[config.mk]
export PLATFORM = ihp-sg13g2
export DESIGN_NAME = text_console_writer
export DESIGN_NICKNAME = d
export VERILOG_FILES = /design/src/rtl/text_console_writer_pkg.sv /design/src/rtl/text_console_writer.sv
export SDC_FILE = /design/constraint.sdc
export NUM_CORES = 1
export LEC_CHECK = 0
export BUFFER_PORTS_ARGS = -buffer_cell sg13g2_buf_4
export CORE_UTILIZATION = 55
export CTS_CLUSTER_SIZE = 6
export DETAILED_ROUTE_END_ITERATION = 16
export GPL_ROUTABILITY_DRIVEN = 0
export GPL_TIMING_DRIVEN = 0
export HOLD_SLACK_MARGIN = 0.1
export PLACE_DENSITY = 0.72
export SLEW_MARGIN = 20
export SYNTH_ARGS = -nofsm -noshare
export SYNTH_HDL_FRONTEND = slang
export SYNTH_SLANG_ARGS = --single-unit
[constraint.sdc]
create_clock -name clk -period 5.5 [get_ports clk]
set_clock_uncertainty 0.05 [all_clocks]
set_input_delay 1.1 -clock clk [delete_from_list [all_inputs] [get_ports clk]]
set_output_delay 1.1 -clock clk [all_outputs]
set_load 0.01 [all_outputs]
[src/rtl/text_console_writer_pkg.sv]
// Shared constants, control codes and state encoding for the character-RAM console writer.
package text_console_writer_pkg;

  localparam int COLS   = 80;
  localparam int ROWS   = 60;
  localparam int ADDR_W = 13;

  localparam logic [6:0] CH_BS    = 7'h08;
  localparam logic [6:0] CH_LF    = 7'h0A;
  localparam logic [6:0] CH_FF    = 7'h0C;
  localparam logic [6:0] CH_CR    = 7'h0D;
  localparam logic [6:0] CH_SPACE = 7'h20;

  typedef enum logic [1:0] {
    ST_CLEAR_ALL = 2'd0,
    ST_CLEAR_ROW = 2'd1,
    ST_IDLE      = 2'd2
  } state_e;

  function automatic logic is_printable(input logic [6:0] c);
    return (c >= 7'h20) && (c <= 7'h7E);
  endfunction

endpackage

[src/rtl/text_console_writer.sv]
// Console writer: consumes a valid/ready ASCII stream and issues single-cycle writes to the
// character RAM write port, tracking a cursor and handling CR, LF, BS, FF, wrap and clears.
//
// state        | meaning
// ST_CLEAR_ALL | writing spaces over every cell, one per cycle
// ST_CLEAR_ROW | writing spaces over the cursor row, one per cycle
// ST_IDLE      | ready to accept a code
module text_console_writer #(
  parameter int COLS   = text_console_writer_pkg::COLS,
  parameter int ROWS   = text_console_writer_pkg::ROWS,
  parameter int ADDR_W = text_console_writer_pkg::ADDR_W
) (
  input  logic              clk,
  input  logic              reset,
  input  logic              charValid,
  input  logic [6:0]        charData,
  output logic              charReady,
  output logic              charRamWrEn,
  output logic [ADDR_W-1:0] charRamAddr,
  output logic [6:0]        charRamData,
  output logic [6:0]        cursorCol,
  output logic [5:0]        cursorRow,
  output logic              busy
);
  import text_console_writer_pkg::*;

  localparam logic [ADDR_W-1:0] LAST_CELL    = ADDR_W'(COLS * ROWS - 1);
  localparam logic [ADDR_W-1:0] LAST_CLR_COL = ADDR_W'(COLS - 1);
  localparam logic [ADDR_W-1:0] ROW_STEP     = ADDR_W'(COLS);
  localparam logic [6:0]        LAST_COL     = 7'(COLS - 1);
  localparam logic [5:0]        LAST_ROW     = 6'(ROWS - 1);

  state_e            state_q;
  logic [ADDR_W-1:0] clr_q;
  logic [ADDR_W-1:0] row_base_q;
  logic [ADDR_W-1:0] addr_q;
  logic [6:0]        data_q;
  logic              wr_en_q;
  logic [6:0]        col_q;
  logic [5:0]        row_q;

  logic [ADDR_W-1:0] cur_addr;
  logic [5:0]        nl_row_d;
  logic [ADDR_W-1:0] nl_base_d;

  // Row and row base after a newline; both wrap together so no multiply is ever needed.
  always_comb begin
    cur_addr  = row_base_q + ADDR_W'(col_q);
    nl_row_d  = row_q + 6'd1;
    nl_base_d = row_base_q + ROW_STEP;
    if (row_q == LAST_ROW) begin
      nl_row_d  = '0;
      nl_base_d = '0;
    end
  end

  always_ff @(posedge clk or posedge reset) begin
    if (reset) begin
      state_q    <= ST_CLEAR_ALL;
      clr_q      <= '0;
      row_base_q <= '0;
      addr_q     <= '0;
      data_q     <= '0;
      wr_en_q    <= 1'b0;
      col_q      <= '0;
      row_q      <= '0;
    end else begin
      wr_en_q <= 1'b0;
      case (state_q)
        ST_CLEAR_ALL: begin
          wr_en_q <= 1'b1;
          addr_q  <= clr_q;
          data_q  <= CH_SPACE;
          if (clr_q == LAST_CELL) begin
            clr_q   <= '0;
            state_q <= ST_IDLE;
          end else begin
            clr_q <= clr_q + 1'b1;
          end
        end
        ST_CLEAR_ROW: begin
          wr_en_q <= 1'b1;
          addr_q  <= row_base_q + clr_q;
          data_q  <= CH_SPACE;
          if (clr_q == LAST_CLR_COL) begin
            clr_q   <= '0;
            state_q <= ST_IDLE;
          end else begin
            clr_q <= clr_q + 1'b1;
          end
        end
        ST_IDLE: begin
          if (charValid) begin
            if (is_printable(charData)) begin
              wr_en_q <= 1'b1;
              addr_q  <= cur_addr;
              data_q  <= charData;
              if (col_q == LAST_COL) begin
                col_q      <= '0;
                row_q      <= nl_row_d;
                row_base_q <= nl_base_d;
                clr_q      <= '0;
                state_q    <= ST_CLEAR_ROW;
              end else begin
                col_q <= col_q + 7'd1;
              end
            end else if (charData == CH_LF) begin
              col_q      <= '0;
              row_q      <= nl_row_d;
              row_base_q <= nl_base_d;
              clr_q      <= '0;
              state_q    <= ST_CLEAR_ROW;
            end else if (charData == CH_CR) begin
              col_q <= '0;
            end else if (charData == CH_BS) begin
              if (col_q != 7'd0) begin
                col_q   <= col_q - 7'd1;
                wr_en_q <= 1'b1;
                addr_q  <= cur_addr - 1'b1;
                data_q  <= CH_SPACE;
              end
            end else if (charData == CH_FF) begin
              col_q      <= '0;
              row_q      <= '0;
              row_base_q <= '0;
              clr_q      <= '0;
              state_q    <= ST_CLEAR_ALL;
            end
          end
        end
        default: begin
          clr_q   <= '0;
          state_q <= ST_CLEAR_ALL;
        end
      endcase
    end
  end

  assign charReady   = (state_q == ST_IDLE);
  assign busy        = ~charReady;
  assign charRamWrEn = wr_en_q;
  assign charRamAddr = addr_q;
  assign charRamData = data_q;
  assign cursorCol   = col_q;
  assign cursorRow   = row_q;

endmodule

==> run_results.csv, run 1 <==
group,metric,value,unit
global_route,grt-ovfl-total,0,
worst_setup_path,path_buf_inv,9,
layout,final_cell_mix,"buf_1, o21ai_1, nor2_1",
global_route,antenna_found_initial,0,
global_route,grt_pass1_wl,32.7,mm
detailed_routing,route.detailed.drc,0,
power_and_ir_drop,power_density,99.9,nW/µm²
yosys,yosysTopAreaCell,"dfrbpq_1",
worst_setup_path,path_cells,"buf_4 -> and3_1 -> a21oi_1 -> buf_2 -> buf_1 -> a21o_1 -> buf_2 -> buf_1 -> or2_1 -> nand3_1 -> buf_4 -> or2_1 -> buf_1 -> a21oi_2 -> buf_2 -> buf_1 -> nor2_1",
yosys,yosys-top-cells-area,"dfrbpq_1, o21ai_1, xnor2_1",
power_and_ir_drop,p_sw_share,17.5,%
power_and_ir_drop,p_leak,399,nW
global_route,gr-usage-all-layers,10.8,%
cts,clockRootBuffer,"buf_4",
detailed_routing,drt_pre_antenna_iters,4,
cts,cts_tree,"built",
power_and_ir_drop,p_int,0.000855,W
floorplan,ioPinCount,46,
timing,drv_fanout,1,
power_and_ir_drop,clock_power_share,34.3,%
timing,final-setup-viol-count,0,
placed_design,pre_cts_ws,2140,ps
worst_setup_path,max_stage_delay,220,ps
worst_setup_path,crit_family,"buffers and inverters",
worst_setup_path,crit_top_cell,"buf_1",
global_route,grt_pass1_vias,4996,
yosys,postSynthCellCount,673,
outcome,status,"complete, but fails checks",
power_and_ir_drop,power_frac_seq,58.5,%
floorplan,die_w,163,µm
timing,slew_headroom,87.0,%
timing,timing.final.crit_share,54.7,%
layout,finalInstanceArea,10400,µm²
floorplan,initial_utilization,56.5,%
job,drv_cap,0,
worst_setup_path,worst_setup_path_start_kind,"primary input",
placed_design,post_dp_cell_area,9980,µm²
yosys,synth_cell_type_count,38,
detailed_routing,wl,20.3,mm
timing,max_slew.worst_pin.slew,327,ps
outcome,violations,"max-fanout violations",
worst_setup_path,cp_slowest_cell,"buf_1",
cts,cts_buffers,17,
yosys,synth_fp_nets,683,
detailed_routing,ant_nets,0,
detailed_routing,via_per_inst,6.56,
worst_setup_path,crit_fanout,8,
cts,clkTransAtPathRegs,30,ps
power_and_ir_drop,netSwitchingPower,0.000182,W
detailed_routing,drt_iter0_drc,526,
worst_hold_path,hold_path_class,"flip-flop to flip-flop",
placed_design,place_inst,768,
cts,h-tree-depth,4,
cts,clock_tree.buffer_depth,2,
worst_setup_path,required,5650,ps
timing,timing.fmax,332,MHz
worst_setup_path,cp.arrival,3160,ps
detailed_routing,vias,5163,
layout,diodes,0,
cts,clock_latency,340,ps
floorplan,std_cell_rows,33,
layout,final_core_util,65.4,%
floorplan,core,15900,µm²
yosys,ys_seq_area_share,33.9,%
yosys,ys_seq_elements,62,
yosys,yosysTopAreaCellShare,33.9,%
floorplan,n_tap_cell,0,
timing,rsz0062_at_grt,"false",
power_and_ir_drop,peakVddDrop,1.54,mV
timing,setup_ws,2490,ps
cts,post-cts-setup-buffers,0,
cts,cts_hold_buf,0,
yosys,netlist_area,8960,µm²
yosys,synth.avg_cell_area,13.3,µm²
timing,min_period,3010,ps
global_route,grt_max_degree,17,
layout,final_common_cell,"buf_1",
worst_setup_path,worstSetupPathType,"primary input to flip-flop",
worst_setup_path,end_kind,"flip-flop",
layout,n_fill_cell,849,
layout,syn2layout_area_growth,15.8,%
layout,nets,797,
placed_design,hpwl,16.2,mm
cts,numClockSinks,62,
floorplan,fp.dieH,163,µm
layout,drive_gt1_share,12.6,%
timing,drv_slew,0,
timing,setup_tns,0,ps
yosys,yosys_warnings,1,
cts,cts_resized,0,
layout,instances_no_fill,787,
placed_design,io_buffers,45,
detailed_routing,routedWlPerCell,25.8,µm
floorplan,dieArea,26500,µm²
power_and_ir_drop,combPwrFrac,7.2,%
timing,finalHoldViolCount,0,
metrics by stage:
stage                     hold slack, ps  total power [W]
after floorplan                      237         0.000660
final                                238          0.00104
after global routing                 257          0.00107
after global placement               225         0.000682
after detailed placement             231         0.000686
after CTS                            241          0.00104
worst paths after layout:
check / from / to / slack (ps) / cells after the start
max in group asynchronous: reset / clr_q[0]$_DFFE_PP0P_ / 3460 / 6
max reg2reg: row_base_q[1]$_DFFE_PP0P_ / charRamAddr[7]$_DFFE_PP0P_ / 3240 / 16
min in group asynchronous: reset / row_base_q[2]$_DFFE_PP0P_ / 1240 / 4
min: charRamAddr[3]$_DFFE_PP0P_ / charRamAddr[3]$_DFFE_PP0P_ / 240 / 2
min reg2reg: charRamAddr[3]$_DFFE_PP0P_ / charRamAddr[3]$_DFFE_PP0P_ / 240 / 2
max: charData[3] / row_base_q[5]$_DFFE_PP0P_ / 2490 / 17
flip-flops by register name, summed over array words and instances (netlist names):
name and cells:
charRamAddr 13, charRamData 7, charRamWrEn 1, clr_q 13, cursorCol 7, cursorRow 6
row_base_q 13, state_q 2
cell usage after synthesis:
cell,number
inv_1,31
nand4_1,25
a22oi_1,14
mux2_1,7
nor3_1,17
mux4_1,1
and3_1,7
and4_2,1
a21oi_2,3
nand2b_1,11
xor2_1,17
and2_1,26
nor4_1,6
nand2b_2,1
o21ai_1,75
dfrbpq_1,62
a221oi_1,12
buf_1,33
nand3b_1,2
nor2_2,1
a21o_1,12
buf_8,3
or2_1,11
or3_1,2
nor4_2,2
nand3_1,27
nand2_2,1
nor2_1,70
inv_2,1
a21oi_1,40
a21o_2,1
nor2b_1,14
nand2_1,66
buf_2,19
and4_1,6
xnor2_1,40
or4_1,2
buf_4,4
metal layers:
metal / vias to the layer above / routed length [µm] / share of wire, % / GRT usage [%]
Metal3: 214 / 8950 / 44 / 16.6
Metal2: 2358 / 10200 / 50 / 27.3
Metal4: 0 / 1110 / 5.5 / 0.399
Metal1: 2591 / - / - / -
Metal5: - / 0 / 0 / 0
power by group through the flow:
stage	logic, W	registers [W]	clock network, W
floorplan	0.0000476	0.000613	0
global placement	0.0000686	0.000614	0
detailed placement	0.0000741	0.000612	0
CTS	0.0000744	0.000606	0.000363
global route	0.0000824	0.000607	0.000384
finish	0.0000747	0.000606	0.000356
worst register-to-register path: cells and delay by family, from the launching register on:
| kind | cells | stage delay [ps] |
|---|---|---|
| xor gates and xnor gates | 1 | 130 |
| buffers and inverters | 6 | 760 |
| and+or+nand+nor | 3 | 380 |
| DFF | 1 | 190 |
| AOI/OAI and AO/OA | 6 | 620 |
logic make-up after synthesis:
group	count (synthesis)	synth area share, %
AND/OR/NAND/NOR	298	29.4
flip-flops	62	33.9
buffers and inverters	91	7.99
AO/OA/AOI/OAI	157	17.6
multiplexers	8	1.84
XOR/XNOR	57	9.23
area by class of cell:
cell class	count	area, µm²	area share [%]
multi-input combinational	520	5210	50.2
sequential	62	3040	29.3
timing repair buffer	95	1020	9.79
buffer	59	541	5.21
clock buffer	17	392	3.77
inverter	32	176	1.69
clock inverter	2	10.9	0.105
(Power assumes the default switching activity.)
==> inputs of run 2 (changes only) <==
- PLACE_DENSITY: 0.72 -> 0.75
- clock period: 5.5 -> 2.51 ns (I/O delays scaled with it)
==> run 2 against run 1 <==
Net effect:
- the flow still finishes with violations (max-fanout violations)
- first-iteration DRC count down 18%
- register-to-register slack worse by 3000 ps
- non-clock buffer count unchanged
- flip-flop and latch count unchanged
==> run_results.csv, run 2 (same netlist as run 1, synthesis figures left out) <==
group,metric,value,unit
outcome,status,"complete, but fails checks",
outcome,violations,"max-fanout violations",
cts,clock_latency,340,ps
detailed_routing,wl_metal3,9.12,mm
detailed_routing,via_per_inst,6.68,
layout,syn2layout_area_growth,15.8,%
timing,drv_slew,0,
global_route,grt_pass1_vias,4991,
cts,h-tree-depth,4,
global_route,grt_pass1_wl,33.1,mm
timing,timing.final.crit_share,92.4,%
timing,rsz0062_at_grt,"false",
timing,slew_headroom,88.0,%
detailed_routing,drt_iter0_drc,429,
cts,cts_resized,0,
placed_design,io_buffers,45,
detailed_routing,route.detailed.drc,0,
floorplan,die_w,163,µm
worst_setup_path,crit_fanout,8,
layout,final_cell_mix,"buf_1, o21ai_1, nor2_1",
detailed_routing,wl,20.8,mm
cts,numClockSinks,62,
global_route,antenna_found_initial,0,
layout,nets,797,
layout,regArea,3040,µm²
floorplan,std_cell_rows,33,
floorplan,ioPinCount,46,
worst_setup_path,cp.arrival,2490,ps
layout,finalInstanceArea,10400,µm²
detailed_routing,routedWlPerCell,26.4,µm
floorplan,fp.dieH,163,µm
cts,clock_tree.buffer_depth,2,
placed_design,post_dp_cell_area,9980,µm²
worst_setup_path,required,2680,ps
layout,n_fill_cell,830,
timing,final-setup-viol-count,0,
cts,clkTransAtPathRegs,30,ps
power_and_ir_drop,power_density,220,nW/µm²
detailed_routing,drt_pre_antenna_iters,5,
cts,cts_tree,"built",
cts,cts_hold_buf,0,
cts,clockRootBuffer,"buf_4",
floorplan,core,15900,µm²
floorplan,initial_utilization,56.5,%
detailed_routing,wl_metal2,10.3,mm
floorplan,n_tap_cell,0,
floorplan,dieArea,26500,µm²
detailed_routing,ant_nets,0,
timing,whs,253,ps
detailed_routing,wl_metal4,1.34,mm
global_route,grt-ovfl-total,0,
power_and_ir_drop,p_leak,402,nW
global_route,gr-usage-all-layers,11.0,%
timing,min_period,2320,ps
timing,max_slew.worst_pin.slew,302,ps
worst_setup_path,end_kind,"flip-flop",
layout,drive_gt1_share,12.7,%
global_route,grt_max_degree,17,
layout,final_common_cell,"buf_1",
layout,multiInputGateArea,5210,µm²
worst_hold_path,hold_path_class,"flip-flop to flip-flop",
timing,timing.fmax,431,MHz
worst_setup_path,worst_setup_path_start_kind,"primary input",
placed_design,hpwl,16.4,mm
job,drv_cap,0,
timing,finalHoldViolCount,0,
cts,cts_buffers,17,
layout,final_core_util,65.5,%
timing,drv_fanout,1,
detailed_routing,vias,5257,
worst_setup_path,worstSetupPathType,"primary input to flip-flop",
layout,diodes,0,
power_and_ir_drop,peakVddDrop,12.3,mV
cts,post-cts-setup-buffers,0,
## run 2: changes by cell type in the layout (fill, tap and decap cells not counted)
cell,delta
buf_1,-1
buf_2,+1
## run 2: cell type report
cell class                 instances  share of cell area [%]
multi-input combinational        520                    50.2
sequential                        62                    29.2
clock buffer                      17                    3.77
timing repair buffer              95                    9.80
inverter                          32                    1.69
clock inverter                     2                   0.105
buffer                            59                    5.21
## run 2: path summary, 6_finish.rpt
| path | start | endpoint | slack (ps) | cells after the start |
|---|---|---|---|---|
| worst max-delay path | charData[1] | cursorRow[2]$_DFFE_PP0P_ | 190 | 17 |
| worst min register to register | charRamAddr[3]$_DFFE_PP0P_ | charRamAddr[3]$_DFFE_PP0P_ | 250 | 2 |
| worst min-delay path | charRamAddr[3]$_DFFE_PP0P_ | charRamAddr[3]$_DFFE_PP0P_ | 250 | 2 |
| max in group asynchronous | reset | charRamAddr[6]$_DFFE_PP0P_ | 1300 | 5 |
| worst max register to register | row_base_q[1]$_DFFE_PP0P_ | charRamAddr[7]$_DFFE_PP0P_ | 220 | 16 |
| min in group asynchronous | reset | row_base_q[8]$_DFFE_PP0P_ | 760 | 4 |
## run 2: routing by layer
layer	vias up	part of all wire (%)	track usage (%)
Metal5	-	0.058	0
Metal4	4	6.5	0.0867
Metal3	254	44	16.7
Metal2	2408	50	28.4
Metal1	2591	-	-
## run 2: worst max-delay path, cell delays in order
cell,delay (ps)
buf_4,70
and4_2,110
a21oi_1,70
buf_2,90
buf_1,170
a21o_1,110
buf_2,90
buf_1,190
or2_1,130
nand3_1,110
buf_4,130
or2_1,110
buf_1,120
a21oi_2,140
buf_2,130
buf_2,150
nor2_1,60
## run 2: power breakdown
group | total (W) | switching (W) | internal (W)
logic | 0.000164 | 0.0000940 | 0.0000702
clock network | 0.000788 | 0.000305 | 0.000482
registers | 0.00133 | 0.00000687 | 0.00132
## run 2: per-stage QoR
| step | total power, W | instances | setup TNS, ps | worst slack (ps) |
|---|---|---|---|---|
| after floorplan | 0.00145 | 673 | 0 | 419 |
| after global placement | 0.00149 | 718 | 0 | 132 |
| after detailed placement | 0.00150 | 768 | -2020 | -215 |
| after CTS | 0.00229 | 787 | 0 | 122 |
| after global routing | 0.00236 | 787 | 0 | 13.3 |
| final | 0.00228 | 787 | 0 | 190 |
==> inputs of run 3 (changes only) <==
- CORE_ASPECT_RATIO: unset -> 0.7
- CTS_CLUSTER_SIZE: 6 -> 7
==> run 3 against run 2 <==
Net effect:
- the run still ends with max-fanout violations unresolved
- sequential power is essentially flat
- routed wire length up 3.8%
- die area rose by 0.54%
- clock-buffer cell count unchanged
- core utilization increased by 3.8 points
- critical path depth stayed put
- combinational power increased by 3%
- final cell count unchanged
- clock power up 69%
- worst setup slack worse by 4.3 ps
- flip-flop and latch count is the same
- critical path type unchanged
- critical endpoint is now cursorRow[4]$_DFFE_PP0P_
- highest routed layer unchanged
==> run_results.csv, run 3 (same netlist as run 1, synthesis figures left out) <==
group,metric,value,unit
floorplan,core,15500,µm²
outcome,violations,"max-fanout violations",
outcome,status,"complete, but fails checks",
layout,nets,797,
worst_hold_path,hp-start,"charRamData[1]$_DFFE_PP0P_",
global_route,grt-ovfl-total,0,
layout,drive_gt1_share,13.0,%
power_and_ir_drop,power_density,263,nW/µm²
worst_setup_path,end_kind,"flip-flop",
cts,clockRootBuffer,"buf_8",
power_and_ir_drop,finalPower,0.00283,W
floorplan,n_tap_cell,0,
worst_hold_path,hold_path_class,"flip-flop to flip-flop",
detailed_routing,wl,21.6,mm
cts,cts_hold_buf,0,
timing,max_slew.worst_pin.slew,358,ps
layout,n_fill_cell,768,
cts,clock_latency,290,ps
worst_setup_path,worst_setup_path_start_kind,"primary input",
detailed_routing,drt_iter0_drc,510,
detailed_routing,ant_nets,0,
global_route,grt_pass1_wl,34.2,mm
layout,diodes,0,
cts,numClockSinks,62,
floorplan,die_w,188,µm
timing,timing.final.crit_share,92.6,%
detailed_routing,via_per_inst,6.79,
placed_design,io_buffers,45,
worst_setup_path,required,2630,ps
layout,multiInputGateArea,5210,µm²
timing,rsz0062_at_grt,"false",
global_route,grt_pass1_vias,5144,
global_route,antenna_found_initial,0,
timing,whs,257,ps
layout,syn2layout_area_growth,19.9,%
timing,slew_headroom,85.7,%
detailed_routing,wl_metal4,1.23,mm
cts,clkTransAtPathRegs,30,ps
floorplan,std_cell_rows,27,
cts,cts_tree,"built",
layout,final_cell_mix,"buf_1, o21ai_1, nor2_1",
worst_setup_path,crit_fanout,8,
power_and_ir_drop,peakVddDrop,5.08,mV
cts,post-cts-setup-buffers,0,
detailed_routing,drt_pre_antenna_iters,5,
detailed_routing,route.detailed.drc,0,
floorplan,ioPinCount,46,
floorplan,initial_utilization,57.7,%
cts,cts_buffers,17,
layout,regArea,3040,µm²
worst_setup_path,worstSetupPathType,"primary input to flip-flop",
placed_design,pre_cts_ws,-327,ps
timing,final-setup-viol-count,0,
floorplan,dieArea,26600,µm²
job,drv_cap,0,
timing,min_period,2320,ps
timing,finalHoldViolCount,0,
timing,setup_ws,185,ps
worst_setup_path,startpoint,"charData[1]",
detailed_routing,routedWlPerCell,27.4,µm
detailed_routing,vias,5340,
cts,h-tree-depth,4,
global_route,gr-usage-all-layers,11.1,%
timing,drv_fanout,1,
layout,final_common_cell,"buf_1",
floorplan,fp.dieH,142,µm
global_route,grt_max_degree,17,
timing,drv_slew,0,
power_and_ir_drop,p_leak,370,nW
detailed_routing,wl_metal2,10.1,mm
worst_setup_path,cp.arrival,2450,ps
detailed_routing,wl_metal3,10.1,mm
timing,timing.fmax,430,MHz
placed_design,hpwl,17.0,mm
worst_setup_path,reg2reg_from,"row_base_q[1]$_DFFE_PP0P_",
cts,clock_tree.buffer_depth,2,
[run 3: path summary, 6_finish.rpt]
kind,depth (start not counted),endpoint,slack [ps]
setup / recovery,17,cursorRow[4]$_DFFE_PP0P_,190
hold / removal,2,charRamData[1]$_DFFE_PP0P_,260
setup reg to reg,16,charRamAddr[7]$_DFFE_PP0P_,230
hold reg to reg,2,charRamData[1]$_DFFE_PP0P_,260
max in group asynchronous,5,charRamAddr[3]$_DFFE_PP0P_,1270
min in group asynchronous,4,row_base_q[4]$_DFFE_PP0P_,740
[run 3: per-stage QoR]
stage | TNS [ps] | area (µm²) | instances | utilization, %
after floorplan | 0 | 8960 | 673 | -
after CTS | 0 | 10700 | 787 | 69.2
after detailed placement | -2740 | 9980 | 768 | 64.3
after global routing | 0 | 10800 | 787 | 69.2
final | 0 | 10800 | 787 | 69.2
after global placement | 0 | 9620 | 718 | 61.9
[run 3: power breakdown]
| group | switching (W) | internal (W) | total, W |
|---|---|---|---|
| logic | 0.0000986 | 0.0000704 | 0.000169 |
| clock network | 0.000377 | 0.000954 | 0.00133 |
| registers | 0.00000744 | 0.00132 | 0.00133 |
| total | 0.000483 | 0.00235 | 0.00283 |
[run 3: metal layers]
metal | vias to the layer above | share of wire [%] | GRT usage [%]
Metal1 | 2591 | - | -
Metal2 | 2483 | 47 | 27.2
Metal3 | 256 | 47 | 18.3
Metal4 | 10 | 5.7 | 0.0695
Metal5 | - | 0.17 | 0
[run 3: repair_timing]
action,4_1_cts,5_1_grt
gates cloned,0,0
endpoints found under the setup margin,6,9
hold endpoints to repair,0,0
gates resized for setup,1,3
pin swaps,0,0
[run 3: layout make-up]
class | count | share of cell area, %
Sequential cell | 62 | 28.2
Timing Repair Buffer | 95 | 9.55
Clock buffer | 17 | 6.97
Buffer | 59 | 5.03
Multi-Input combinational cell | 520 | 48.5
Clock inverter | 2 | 0.101
Inverter | 32 | 1.64
[run 3: critical path, cell delays in order]
cell,delay (ps)
buf_4,80
and4_2,110
a21oi_1,70
buf_2,90
buf_1,180
a21o_1,120
buf_2,100
buf_2,140
or2_1,100
nand3_1,80
buf_4,120
or2_1,110
buf_1,120
a21oi_2,150
buf_2,160
buf_4,160
nor2_1,50
